==> config.mk <==
export PLATFORM = ihp-sg13g2
export DESIGN_NAME = hififo_tx_wr_arb
export DESIGN_NICKNAME = d
export VERILOG_FILES = /design/src/rtl/hififo_tx_wr_arb.sv
export SDC_FILE = /design/constraint.sdc
export NUM_CORES = 1
export LEC_CHECK = 0
export ABC_AREA = 1
export BUFFER_PORTS_ARGS = -buffer_cell sg13g2_buf_2
export CAP_MARGIN = 10
export CELL_PAD_IN_SITES_DETAIL_PLACEMENT = 0
export CELL_PAD_IN_SITES_GLOBAL_PLACEMENT = 1
export CORE_AREA = 20 20 195 181
export DETAILED_ROUTE_END_ITERATION = 10
export DIE_AREA = 0 0 215 201
export PLACE_DENSITY = 0.79
export SYNTH_ARGS = -nofsm -noshare
export SYNTH_HDL_FRONTEND = slang
export SYNTH_SLANG_ARGS = --single-unit
==> constraint.sdc <==
create_clock -name clock -period 3.1 [get_ports clock]
set_input_delay 0.465 -clock clock [delete_from_list [all_inputs] [get_ports clock]]
set_output_delay 0.465 -clock clock [all_outputs]
set_load 0.02 [all_outputs]
==> src/rtl/hififo_tx_wr_arb.sv <==
// Round-robin write-request arbiter: merges four TPC FIFO write streams into
// the single pcie_tx write-request input. Whole TLPs are granted (grant held
// until the last beat), the output beat is registered, and per-port completed
// TLP counters plus a sticky framing error flag are kept for status readback.
module hififo_tx_wr_arb #(
  parameter int         NPORTS    = 4,
  parameter int         MAX_BEATS = 17,
  parameter logic [7:0] ENABLE    = 8'h10
) (
  input  logic                   clock,
  input  logic                   reset_n,
  input  logic [NPORTS-1:0]      in_valid,
  output logic [NPORTS-1:0]      in_ready,
  input  logic [65:0]            in_data0,
  input  logic [65:0]            in_data1,
  input  logic [65:0]            in_data2,
  input  logic [65:0]            in_data3,
  output logic                   out_valid,
  input  logic                   out_ready,
  output logic [65:0]            out_data,
  output logic [1:0]             out_port,
  output logic                   err,
  output logic [16*NPORTS-1:0]   pkt_count
);

  // Bits [7:4] of ENABLE gate ports 0..3.
  localparam logic [NPORTS-1:0] EN_MASK   = ENABLE[4 +: NPORTS];
  // Wide enough to count past MAX_BEATS so an over-long TLP is still visible.
  localparam int                CNT_W     = $clog2(MAX_BEATS + 2);
  localparam logic [CNT_W-1:0]  CNT_LIMIT = CNT_W'(MAX_BEATS - 1);
  localparam logic [CNT_W-1:0]  CNT_SAT   = '1;

  typedef enum logic {
    S_IDLE  = 1'b0,
    S_GRANT = 1'b1
  } state_t;

  state_t           r_state;
  state_t           w_state_nxt;
  logic [1:0]       r_gnt;
  logic [1:0]       r_ptr;
  logic             r_out_valid;
  logic [65:0]      r_out_data;
  logic [1:0]       r_out_port;
  logic             r_err;
  logic [CNT_W-1:0] r_beat_cnt;
  logic [15:0]      r_pkt_cnt [NPORTS];

  logic [65:0]      w_port_data [4];
  logic [65:0]      w_sel_data;
  logic [NPORTS-1:0] w_en_valid;
  logic [NPORTS-1:0] w_in_ready;
  logic             w_can_take;
  logic             w_accept;
  logic             w_first;
  logic             w_last;
  logic             w_found;
  logic [1:0]       w_pick;
  logic [1:0]       w_idx;

  assign w_port_data[0] = in_data0;
  assign w_port_data[1] = in_data1;
  assign w_port_data[2] = in_data2;
  assign w_port_data[3] = in_data3;

  assign w_sel_data = w_port_data[r_gnt];
  assign w_first    = w_sel_data[64];
  assign w_last     = w_sel_data[65];
  assign w_en_valid = in_valid & EN_MASK;

  // The granted port may push a beat whenever the output register is empty
  // or being drained this cycle; this keeps one beat per cycle at full rate.
  assign w_can_take = (r_state == S_GRANT) && EN_MASK[r_gnt] && (!r_out_valid || out_ready);
  assign w_accept   = w_can_take && in_valid[r_gnt];

  // State register.
  always_ff @(posedge clock or negedge reset_n) begin
    // NOTE: sequential state uses non-blocking assignments so every register
    // samples the pre-edge values, independent of block evaluation order.
    if (!reset_n) r_state <= S_IDLE;
    else          r_state <= w_state_nxt;
  end

  // Next-state, round-robin pick and per-port ready.
  always_comb begin
    // NOTE: every signal written here gets a default first, so no path can
    // leave one unassigned and infer a latch.
    w_state_nxt = r_state;
    w_in_ready  = '0;
    w_found     = 1'b0;
    w_pick      = '0;
    w_idx       = '0;
    case (r_state)
      S_IDLE: begin
        // First enabled valid port at or after the pointer, wrapping 3 -> 0.
        for (int i = 0; i < NPORTS; i++) begin
          w_idx = r_ptr + 2'(i);
          if (!w_found && w_en_valid[w_idx]) begin
            w_found = 1'b1;
            w_pick  = w_idx;
          end
        end
        if (w_found) w_state_nxt = S_GRANT;
      end
      S_GRANT: begin
        w_in_ready[r_gnt] = w_can_take;
        if (w_accept && w_last) w_state_nxt = S_IDLE;
      end
      default: w_state_nxt = S_IDLE;
    endcase
  end

  assign in_ready = w_in_ready;

  // Grant and round-robin pointer: grant latched in IDLE, pointer moves past
  // the granted port when its TLP completes.
  always_ff @(posedge clock or negedge reset_n) begin
    if (!reset_n) begin
      r_gnt <= '0;
      r_ptr <= '0;
    end else begin
      if (r_state == S_IDLE && w_found) r_gnt <= w_pick;
      if (w_accept && w_last)           r_ptr <= r_gnt + 2'd1;
    end
  end

  // Output register: load on accept, drain on out_ready, otherwise hold.
  always_ff @(posedge clock or negedge reset_n) begin
    if (!reset_n) begin
      r_out_valid <= 1'b0;
      r_out_data  <= '0;
      r_out_port  <= '0;
    end else if (w_accept) begin
      r_out_valid <= 1'b1;
      r_out_data  <= w_sel_data;
      r_out_port  <= r_gnt;
    end else if (out_ready) begin
      r_out_valid <= 1'b0;
    end
  end

  // Beat counter within the current TLP and sticky framing error.
  always_ff @(posedge clock or negedge reset_n) begin
    if (!reset_n) begin
      r_beat_cnt <= '0;
      r_err      <= 1'b0;
    end else if (w_accept) begin
      if (w_last)                     r_beat_cnt <= '0;
      else if (r_beat_cnt != CNT_SAT) r_beat_cnt <= r_beat_cnt + 1'b1;
      // Missing header flag, or the count reaches MAX_BEATS without a last beat.
      if ((r_beat_cnt == '0 && !w_first) || (r_beat_cnt == CNT_LIMIT && !w_last))
        r_err <= 1'b1;
    end
  end

  // Completed-TLP counters, one per port, wrapping at 16 bits.
  always_ff @(posedge clock or negedge reset_n) begin
    // NOTE: this small counter array is reset like ordinary flops; status
    // readback must show zero right after reset, so it is not left as RAM.
    if (!reset_n) begin
      for (int p = 0; p < NPORTS; p++) r_pkt_cnt[p] <= '0;
    end else if (w_accept && w_last) begin
      r_pkt_cnt[r_gnt] <= r_pkt_cnt[r_gnt] + 16'd1;
    end
  end

  for (genvar p = 0; p < NPORTS; p++) begin : g_pkt
    assign pkt_count[16*p +: 16] = r_pkt_cnt[p];
  end

  assign out_valid = r_out_valid;
  assign out_data  = r_out_data;
  assign out_port  = r_out_port;
  assign err       = r_err;

endmodule

==> summary.txt, run 1 <==
Run status
  • Outcome: finished with violations
  • Failing checks: fanout limit

Worst setup path
  • Critical-path top delay cell: nand4_1
  • Crit Path Class: in -> reg
  • Crit path launch: out_ready
  • FF-to-FF setup slack: ~1.4 ns
  • Data arrival, critical path: just under 2 ns
  • Worst Path Buf+Inv: 1
  • CP Capture Point: pkt_count[15]
  • R2r endpoint: pkt_count[15]
  • Crit end category: flip-flop
  • Startpoint types: input pin
  • Delay-heaviest family, CP: simple AND/OR/NAND/NOR gates
  • Worst Path Max Fanout: 7
  • Worst path max stage delay: 0.27 ns
  • FF-to-FF path depth: 9
  • Required @ worst endpoint: between 3 and 4 ns
  • Worst path most repeated cell: nor3_2
  • CP Depth: 9
  • Worst-path cell chain: buf_2 > nor2_1 > nor3_2 > nand2_2 > nor3_2 > nand4_1 > nor3_2 > nand3_1 > xnor2_1
  • Reg-to-reg startpoint: out_valid

Placed design
  • Final GP Congestion: 0.5705
  • DPL Wire Length: around 14 mm
  • Port Buffers: approximately 150
  • Pre-CTS setup slack: approximately 0.97 ns

Floorplan
  • Die Ht: approximately 200 um
  • Cell Rows: 41
  • IO Pins: 409
  • Initial Util: roughly 25%
  • TAP cells: 0
  • DIE AREA: roughly 43000 sq um
  • Die width: 215 um
  • Placeable core region: around 27000 sq um

Timing
  • Max-slew violations: 0
  • Slew @ Worst Pin: approximately 0.26 ns
  • Worst setup margin: around 1.3 ns
  • Max Freq: between 500 and 600 MHz
  • Final setup viols: 0
  • Pins over their fanout limit: 1
  • Hold Vio Cnt, Final: 0
  • Post-route clock period utilization: between 50 and 60%
  • Minimum clock period: between 1.5 and 2 ns
  • Slew headroom: between 80% and 90%
  • Clock Skew: approximately 0.0045 ns
  • Final setup TNS: 0 ns
  • RSZ-0062 raised after global routing: false

Clock network
  • CTS root buffer: buf_8
  • Hold Buf Count CTS: 0
  • Clock-pin slew on the worst setup and hold paths: around 0.030 ns
  • Post-CTS Resized: 0
  • Clock buffer depth: 2
  • CTS tree: built
  • Postcts setup bufs: 0
  • CTS Buf Count: 17
  • Worst skew pair latency: roughly 0.30 ns
  • CTS Sinks: 90
  • H-tree depth: 4

Drt
  • WL final: 17.04 mm
  • Metal3 Routed Length: approximately 9.5 mm
  • Routed Metal2 length: approximately 7.4 mm
  • DR WL Metal4: about 64 um
  • DRC errors left: 0
  • DRT antenna net count: 0
  • DR vias: 2538
  • First-pass DRT Iterations: 6
  • Detailed-route wire length per cell: between 30 and 40 um
  • DRT iter0 DRCs: 110
  • Via-to-Cell Ratio: just over 5

Global route
  • Antenna violations before repair: 0
  • First-pass GRT wire length: around 24 mm
  • Largest net degree at the start of global routing: 17
  • Vias in the first global route: just under 3000
  • GRT Overall Usage: under 10%
  • GRT overflow: 0

Synth
  • Ys Warns: 1
  • Distinct cells, synth: 21
  • Count leader, synth: dfrbpq_1
  • Syn Std Cell Area: between 6000 and 7000 sq um
  • Cells after Synth: 302
  • Proportion of netlist area held by the largest area contributor: between 60% and 70%
  • Synth top area cells: dfrbpq_1 65%, mux2_1 17%, buf_1 6.4%, xnor2_1 1.9%, inv_1 1.5%
  • Mean Syn Cell Area: about 23 sq um
  • Main flop type after synthesis: dfrbpq_1
  • Most common library cells after synthesis: 90 x dfrbpq_1, 65 x mux2_1, 60 x buf_1
  • Yosys reg bits: 90
  • Register area share after synthesis: between 60 and 70%
  • Area leader, netlist: dfrbpq_1

Cells and area
  • Number of inserted diodes: 0
  • Fin nets: roughly 760
  • Share of cells above drive strength 1: between 30 and 40%
  • Filler Cells Inserted: 1700
  • Area grow syn2layout: 33.58%

Power and ir drop
  • P_leak: between 1000 and 1500 nW
  • Max VDD drop: roughly 0.0036 V
  • Pwr dens: 424.1 nW/um^2

Hold path
  • Hold crit path type: reg -> reg
  • Worst Min Path Start: err

Job
  • MaxCap Viol Count: 0
[placed cells by master (no fill, tap or decap), types with 7 or more instances in the layout]
master	instances
buf_16	16
nand2_1	7
buf_2	154
mux2_1	65
inv_1	25
nor2_1	9
buf_1	24
tielo	53
a21oi_1	8
xnor2_1	9
nand3_1	7
dfrbpq_1	90
[stage by stage]
step	area (sq um)	total power [mW]	std cells	hold slack, ns	utilization (%)
floorplan	7185	2.398	354	0.2887	-
global placement	8312	2.717	471	0.2713	30.70
detailed placement	8312	2.734	471	0.2752	30.70
CTS	9094	3.888	494	0.2833	33.58
global route	9094	4.001	494	0.3054	33.58
finish	9094	3.856	494	0.2785	33.58
[flip-flops by register name (all words and copies together) (netlist names)]
name,cells
out_data,66
out_valid,1
r_beat_cnt,5
err,1
r_state,1
pkt_count,16
[layout make-up]
| cell class | count | area [sq um] | share of cell area (%) |
|---|---|---|---|
| Sequential cell | 90 | 4409 | 48.48 |
| Multi-Input combinational cell | 130 | 1836 | 20.19 |
| Timing Repair Buffer | 178 | 1571 | 17.28 |
| Clock buffer | 17 | 749.3 | 8.240 |
| Tie cell | 53 | 384.7 | 4.230 |
| Inverter | 20 | 110.7 | 1.217 |
| Clock inverter | 6 | 32.66 | 0.3591 |
[worst reg2reg max path: stages (launching register included)]
cell,delay (ns)
dfrbpq_1,0.18
inv_2,0.03
nor2_1,0.05
nor3_2,0.21
nand2_2,0.20
nor3_2,0.19
nand4_1,0.27
nor3_2,0.21
nand3_1,0.14
xnor2_1,0.13
[metal layers]
layer / global-route usage, % / vias up / part of all wire [%]
Metal2: 10.37 / 1152 / 44
Metal3: 10.40 / 30 / 56
Metal1: - / 1356 / -
Metal5: 0 / - / 0
Metal4: 0 / 0 / 0.38
[worst min-delay path by stage]
stage / cells past startpoint / slack [ns] / end
finish: 1 / 0.28 / err
floorplan: 2 / 0.29 / r_beat_cnt[3]
CTS: 1 / 0.28 / err
global route: 1 / 0.31 / err
detailed placement: 1 / 0.28 / err
global placement: 1 / 0.27 / pkt_count[15]
[where the power goes]
group | internal, mW | switching, mW
clock | 0.778 | 0.359
sequential | 1.91 | 0.0981
combinational | 0.311 | 0.404
total | 2.99 | 0.861
[cell families (layout without fill, tap and decap cells)]
group / Yosys count / after routing / share of synthesized area, %
DFF: 90 / 90 / 64.77
buffers and inverters: 81 / 221 / 8.156
muxes: 65 / 65 / 17.32
and+or+nand+nor: 39 / 39 / 5.171
AOI/OAI and AO/OA: 14 / 14 / 1.919
xor gates and xnor gates: 12 / 12 / 2.559
other: 1 / 53 / 0.1066
(Power assumes the default switching activity.)
==> run 2, diff against run 1 <==
==> config.mk (replaced) <==
export PLATFORM = ihp-sg13g2
export DESIGN_NAME = hififo_tx_wr_arb
export DESIGN_NICKNAME = d
export VERILOG_FILES = /design/src/rtl/hififo_tx_wr_arb.sv
export SDC_FILE = /design/constraint.sdc
export NUM_CORES = 1
export LEC_CHECK = 0
export ABC_AREA = 0
export BUFFER_PORTS_ARGS = -buffer_cell sg13g2_buf_2
export CAP_MARGIN = 10
export CELL_PAD_IN_SITES_DETAIL_PLACEMENT = 0
export CELL_PAD_IN_SITES_GLOBAL_PLACEMENT = 1
export CORE_AREA = 20 20 196 182
export DETAILED_ROUTE_END_ITERATION = 10
export DIE_AREA = 0 0 216 202
export PLACE_DENSITY = 0.78
export SYNTH_ARGS = -nofsm -noshare
export SYNTH_HDL_FRONTEND = slang
export SYNTH_SLANG_ARGS = --single-unit
==> constraint.sdc (replaced) <==
create_clock -name clock -period 1.8 [get_ports clock]
set_input_delay 0.27 -clock clock [delete_from_list [all_inputs] [get_ports clock]]
set_output_delay 0.27 -clock clock [all_outputs]
set_load 0.02 [all_outputs]
==> run 2 against run 1 <==
  * The run still ends with fanout limit unresolved
  * Sequential power is 73% higher
  * Non-clock buffer count is 7 higher
  * Design area rose by 1.5%
  * Clock-buffer cell count unchanged
  * Register-to-register slack worse by 0.82 ns
  * Combinational power increased by 57%
  * Worst setup slack got worse by 0.81 ns
  * Wire length grew 4.6%
  * Die area grew 0.96%
  * Area after synthesis rose by 0.77%
  * Largest power group unchanged
==> summary.txt, run 2 <==
Run status
  • Outcome: finished with violations
  • Failing checks: fanout limit

Timing
  • Final setup TNS: 0 ns (unchanged)
  • Max-slew violations: 0 (unchanged)
  • Hold Vio Cnt, Final: 0 (unchanged)
  • Max Freq: just under 800 MHz
  • Slew headroom: 85.70% (-3.9 points)
  • Clock Skew: 0.02556 ns (+0.02107 ns)
  • Post-route clock period utilization: about 70%
  • Worst setup margin: 0.5373 ns (-0.8066 ns)
  • Minimum clock period: 1.263 ns
  • Slew @ Worst Pin: 0.3586 ns (+0.09712 ns)
  • Pins over their fanout limit: 1 (unchanged)
  • RSZ-0062 raised after global routing: false
  • Final setup viols: 0 (unchanged)

Worst setup path
  • Worst Path Max Fanout: 8 (+1)
  • Worst path max stage delay: 0.25 ns (-0.02 ns)
  • Startpoint types: flip-flop
  • Data arrival, critical path: 1.43 ns (-0.50 ns)
  • Delay-heaviest family, CP: simple AND/OR/NAND/NOR gates
  • Crit end category: flip-flop
  • Critical-path top delay cell: nor2_1
  • Reg-to-reg startpoint: r_state
  • Crit path launch: r_state
  • Worst-path cell chain: nand2_1 > nor2_1 > buf_8 > buf_1 > mux2_1
  • Worst Path Buf+Inv: 2 (+1)
  • Required @ worst endpoint: 1.97 ns (-1.30 ns)
  • Crit Path Class: reg -> reg

Clock network
  • Hold Buf Count CTS: 0 (unchanged)
  • CTS root buffer: buf_8
  • CTS tree: built
  • Clock buffer depth: 2 (unchanged)
  • Clock-pin slew on the worst setup and hold paths: 0.03 ns (about the same)
  • Post-CTS Resized: 0 (unchanged)
  • Worst skew pair latency: 0.31 ns (about the same)
  • CTS Sinks: 90 (unchanged)
  • CTS Buf Count: 17 (unchanged)
  • Postcts setup bufs: 0 (unchanged)
  • H-tree depth: 4 (unchanged)

Drt
  • DRC errors left: 0 (unchanged)
  • Highest Signal Layer: Metal4
  • WL final: 17.82 mm (+4.6%)
  • Via-to-Cell Ratio: 5.334 (+3.8%)
  • DRT iter0 DRCs: 55 (-50%)
  • DR vias: 2619 (+3.2%)
  • First-pass DRT Iterations: 4 (-2)
  • DR WL Metal4: 60 um (-6.3%)
  • DRT antenna net count: 0 (unchanged)
  • Metal3 Routed Length: 9.219 mm (-3.4%)
  • Detailed-route wire length per cell: 36.28 um (+5.2%)
  • Routed Metal2 length: 8.536 mm (+15%)

Placed design
  • DPL Wire Length: 14.87 mm (+3.2%)
  • Port Buffers: 154 (unchanged)
  • Final GP Congestion: 0.6179 (+8.3%)
  • Pre-CTS setup slack: 0.3936 ns (-0.5722 ns)

Synth
  • Area leader, netlist: dfrbpq_1
  • Count leader, synth: dfrbpq_1
  • Ys Warns: 1 (unchanged)
  • Main flop type after synthesis: dfrbpq_1
  • Mean Syn Cell Area: 23.33 sq um (+3.5%)
  • Register area share after synthesis: 64.27% (-0.50 points)
  • Distinct cells, synth: 23 (+9.5%)
  • Yosys reg bits: 90 (unchanged)
  • Most common library cells after synthesis: 90 x dfrbpq_1, 66 x mux2_1, 55 x buf_1
  • Cells after Synth: 294 (-2.6%)
  • Proportion of netlist area held by the largest area contributor: 64.27% (-0.50 points)
  • Syn Std Cell Area: 6860 sq um (+0.77%)
  • Synth top area cells: dfrbpq_1 64%, mux2_1 17%, buf_1 5.8%, xnor2_1 2.8%, nand3_1 1.3%

Cells and area
  • Share of cells above drive strength 1: 36.46% (+0.83 points)
  • Core Util, Final: 33.09% (-0.49 points)
  • Most frequent cells in the layout: 156 x buf_2, 90 x dfrbpq_1, 66 x mux2_1, 53 x tielo, 25 x buf_1
  • Fin nets: 758 (-0.39%)
  • Commonest non-fill, non-tap cell in the layout: buf_2
  • Number of inserted diodes: 0 (unchanged)
  • Area grow syn2layout: 34.54%
  • Max reg flops: 66 (unchanged)

Global route
  • GRT Overall Usage: 5.394% (+0.18 points)
  • Antenna violations before repair: 0 (unchanged)
  • Vias in the first global route: 2966 (+1.7%)
  • First-pass GRT wire length: 25.19 mm (+6.0%)
  • GRT overflow: 0 (unchanged)
  • Largest net degree at the start of global routing: 17 (unchanged)

Power and ir drop
  • Pwr dens: 709.6 nW/um^2 (+67%)
  • Max VDD drop: 0.01105 V (+210%)
  • P_leak: 1232 nW (+3.5%)

Floorplan
  • DIE AREA: 43630 sq um (+0.96%)
  • Initial Util: 24.60% (-0.54 points)
  • TAP cells: 0 (unchanged)
  • IO Pins: 409 (unchanged)
  • Placeable core region: 27890 sq um (+3.0%)
  • Cell Rows: 42 (+2.4%)
  • Die width: 216 um (+0.47%)
  • Die Ht: 202 um (+0.50%)

Hold path
  • Hold crit path type: in -> reg
  • Worst Min Path Start: in_data0[58]

Job
  • MaxCap Viol Count: 0 (unchanged)
-- run 2: worst paths after layout --
path | slack, ns | depth (start not counted) | end
max | 0.54 | 5 | out_data[23]
max reg2reg | 0.54 | 5 | out_data[23]
max in group asynchronous | 1.16 | 3 | r_beat_cnt[2]
min reg2reg | 0.29 | 1 | err
min | 0.15 | 2 | out_data[58]
min in group asynchronous | 0.28 | 2 | out_data[53]
-- run 2: stage by stage --
stage	total power, mW	instance area [sq um]	hold slack [ns]	std cells
2_1_floorplan	4.043	7238	0.2793	346
3_3_place_gp	4.573	8448	0.2724	468
3_5_place_dp	4.595	8448	0.2799	468
4_1_cts	6.614	9230	0.1302	491
5_1_grt	6.808	9230	0.06678	491
6_report	6.549	9230	0.1479	491
-- run 2: layout make-up --
cell class | count | area [sq um]
multi-input combinational | 136 | 1950
timing repair buffer | 185 | 1682
fill | 1775 | 18660
tie | 53 | 384.7
sequential | 90 | 4409
clock inverter | 6 | 32.66
inverter | 4 | 21.77
clock buffer | 17 | 749.3
-- run 2: metal layers --
layer / global-route usage [%] / up-vias
Metal5: 0 / -
Metal4: 0.05033 / 0
Metal3: 9.962 / 8
Metal2: 11.71 / 1244
Metal1: - / 1367
-- run 2: logic make-up after synthesis --
family | count (synthesis) | share of synthesized area (%)
AO/OA/AOI/OAI | 14 | 2.036
XOR/XNOR | 16 | 3.385
other | 1 | 0.1058
buffers and inverters | 67 | 7.194
AND/OR/NAND/NOR | 40 | 5.554
multiplexers | 66 | 17.46
flip-flops | 90 | 64.27
-- run 2: report_power, final --
group	switching [mW]	internal, mW	total [mW]
registers	0.195	3.25	3.45
clock network	0.640	1.34	1.98
logic	0.606	0.513	1.12
total	1.44	5.11	6.55
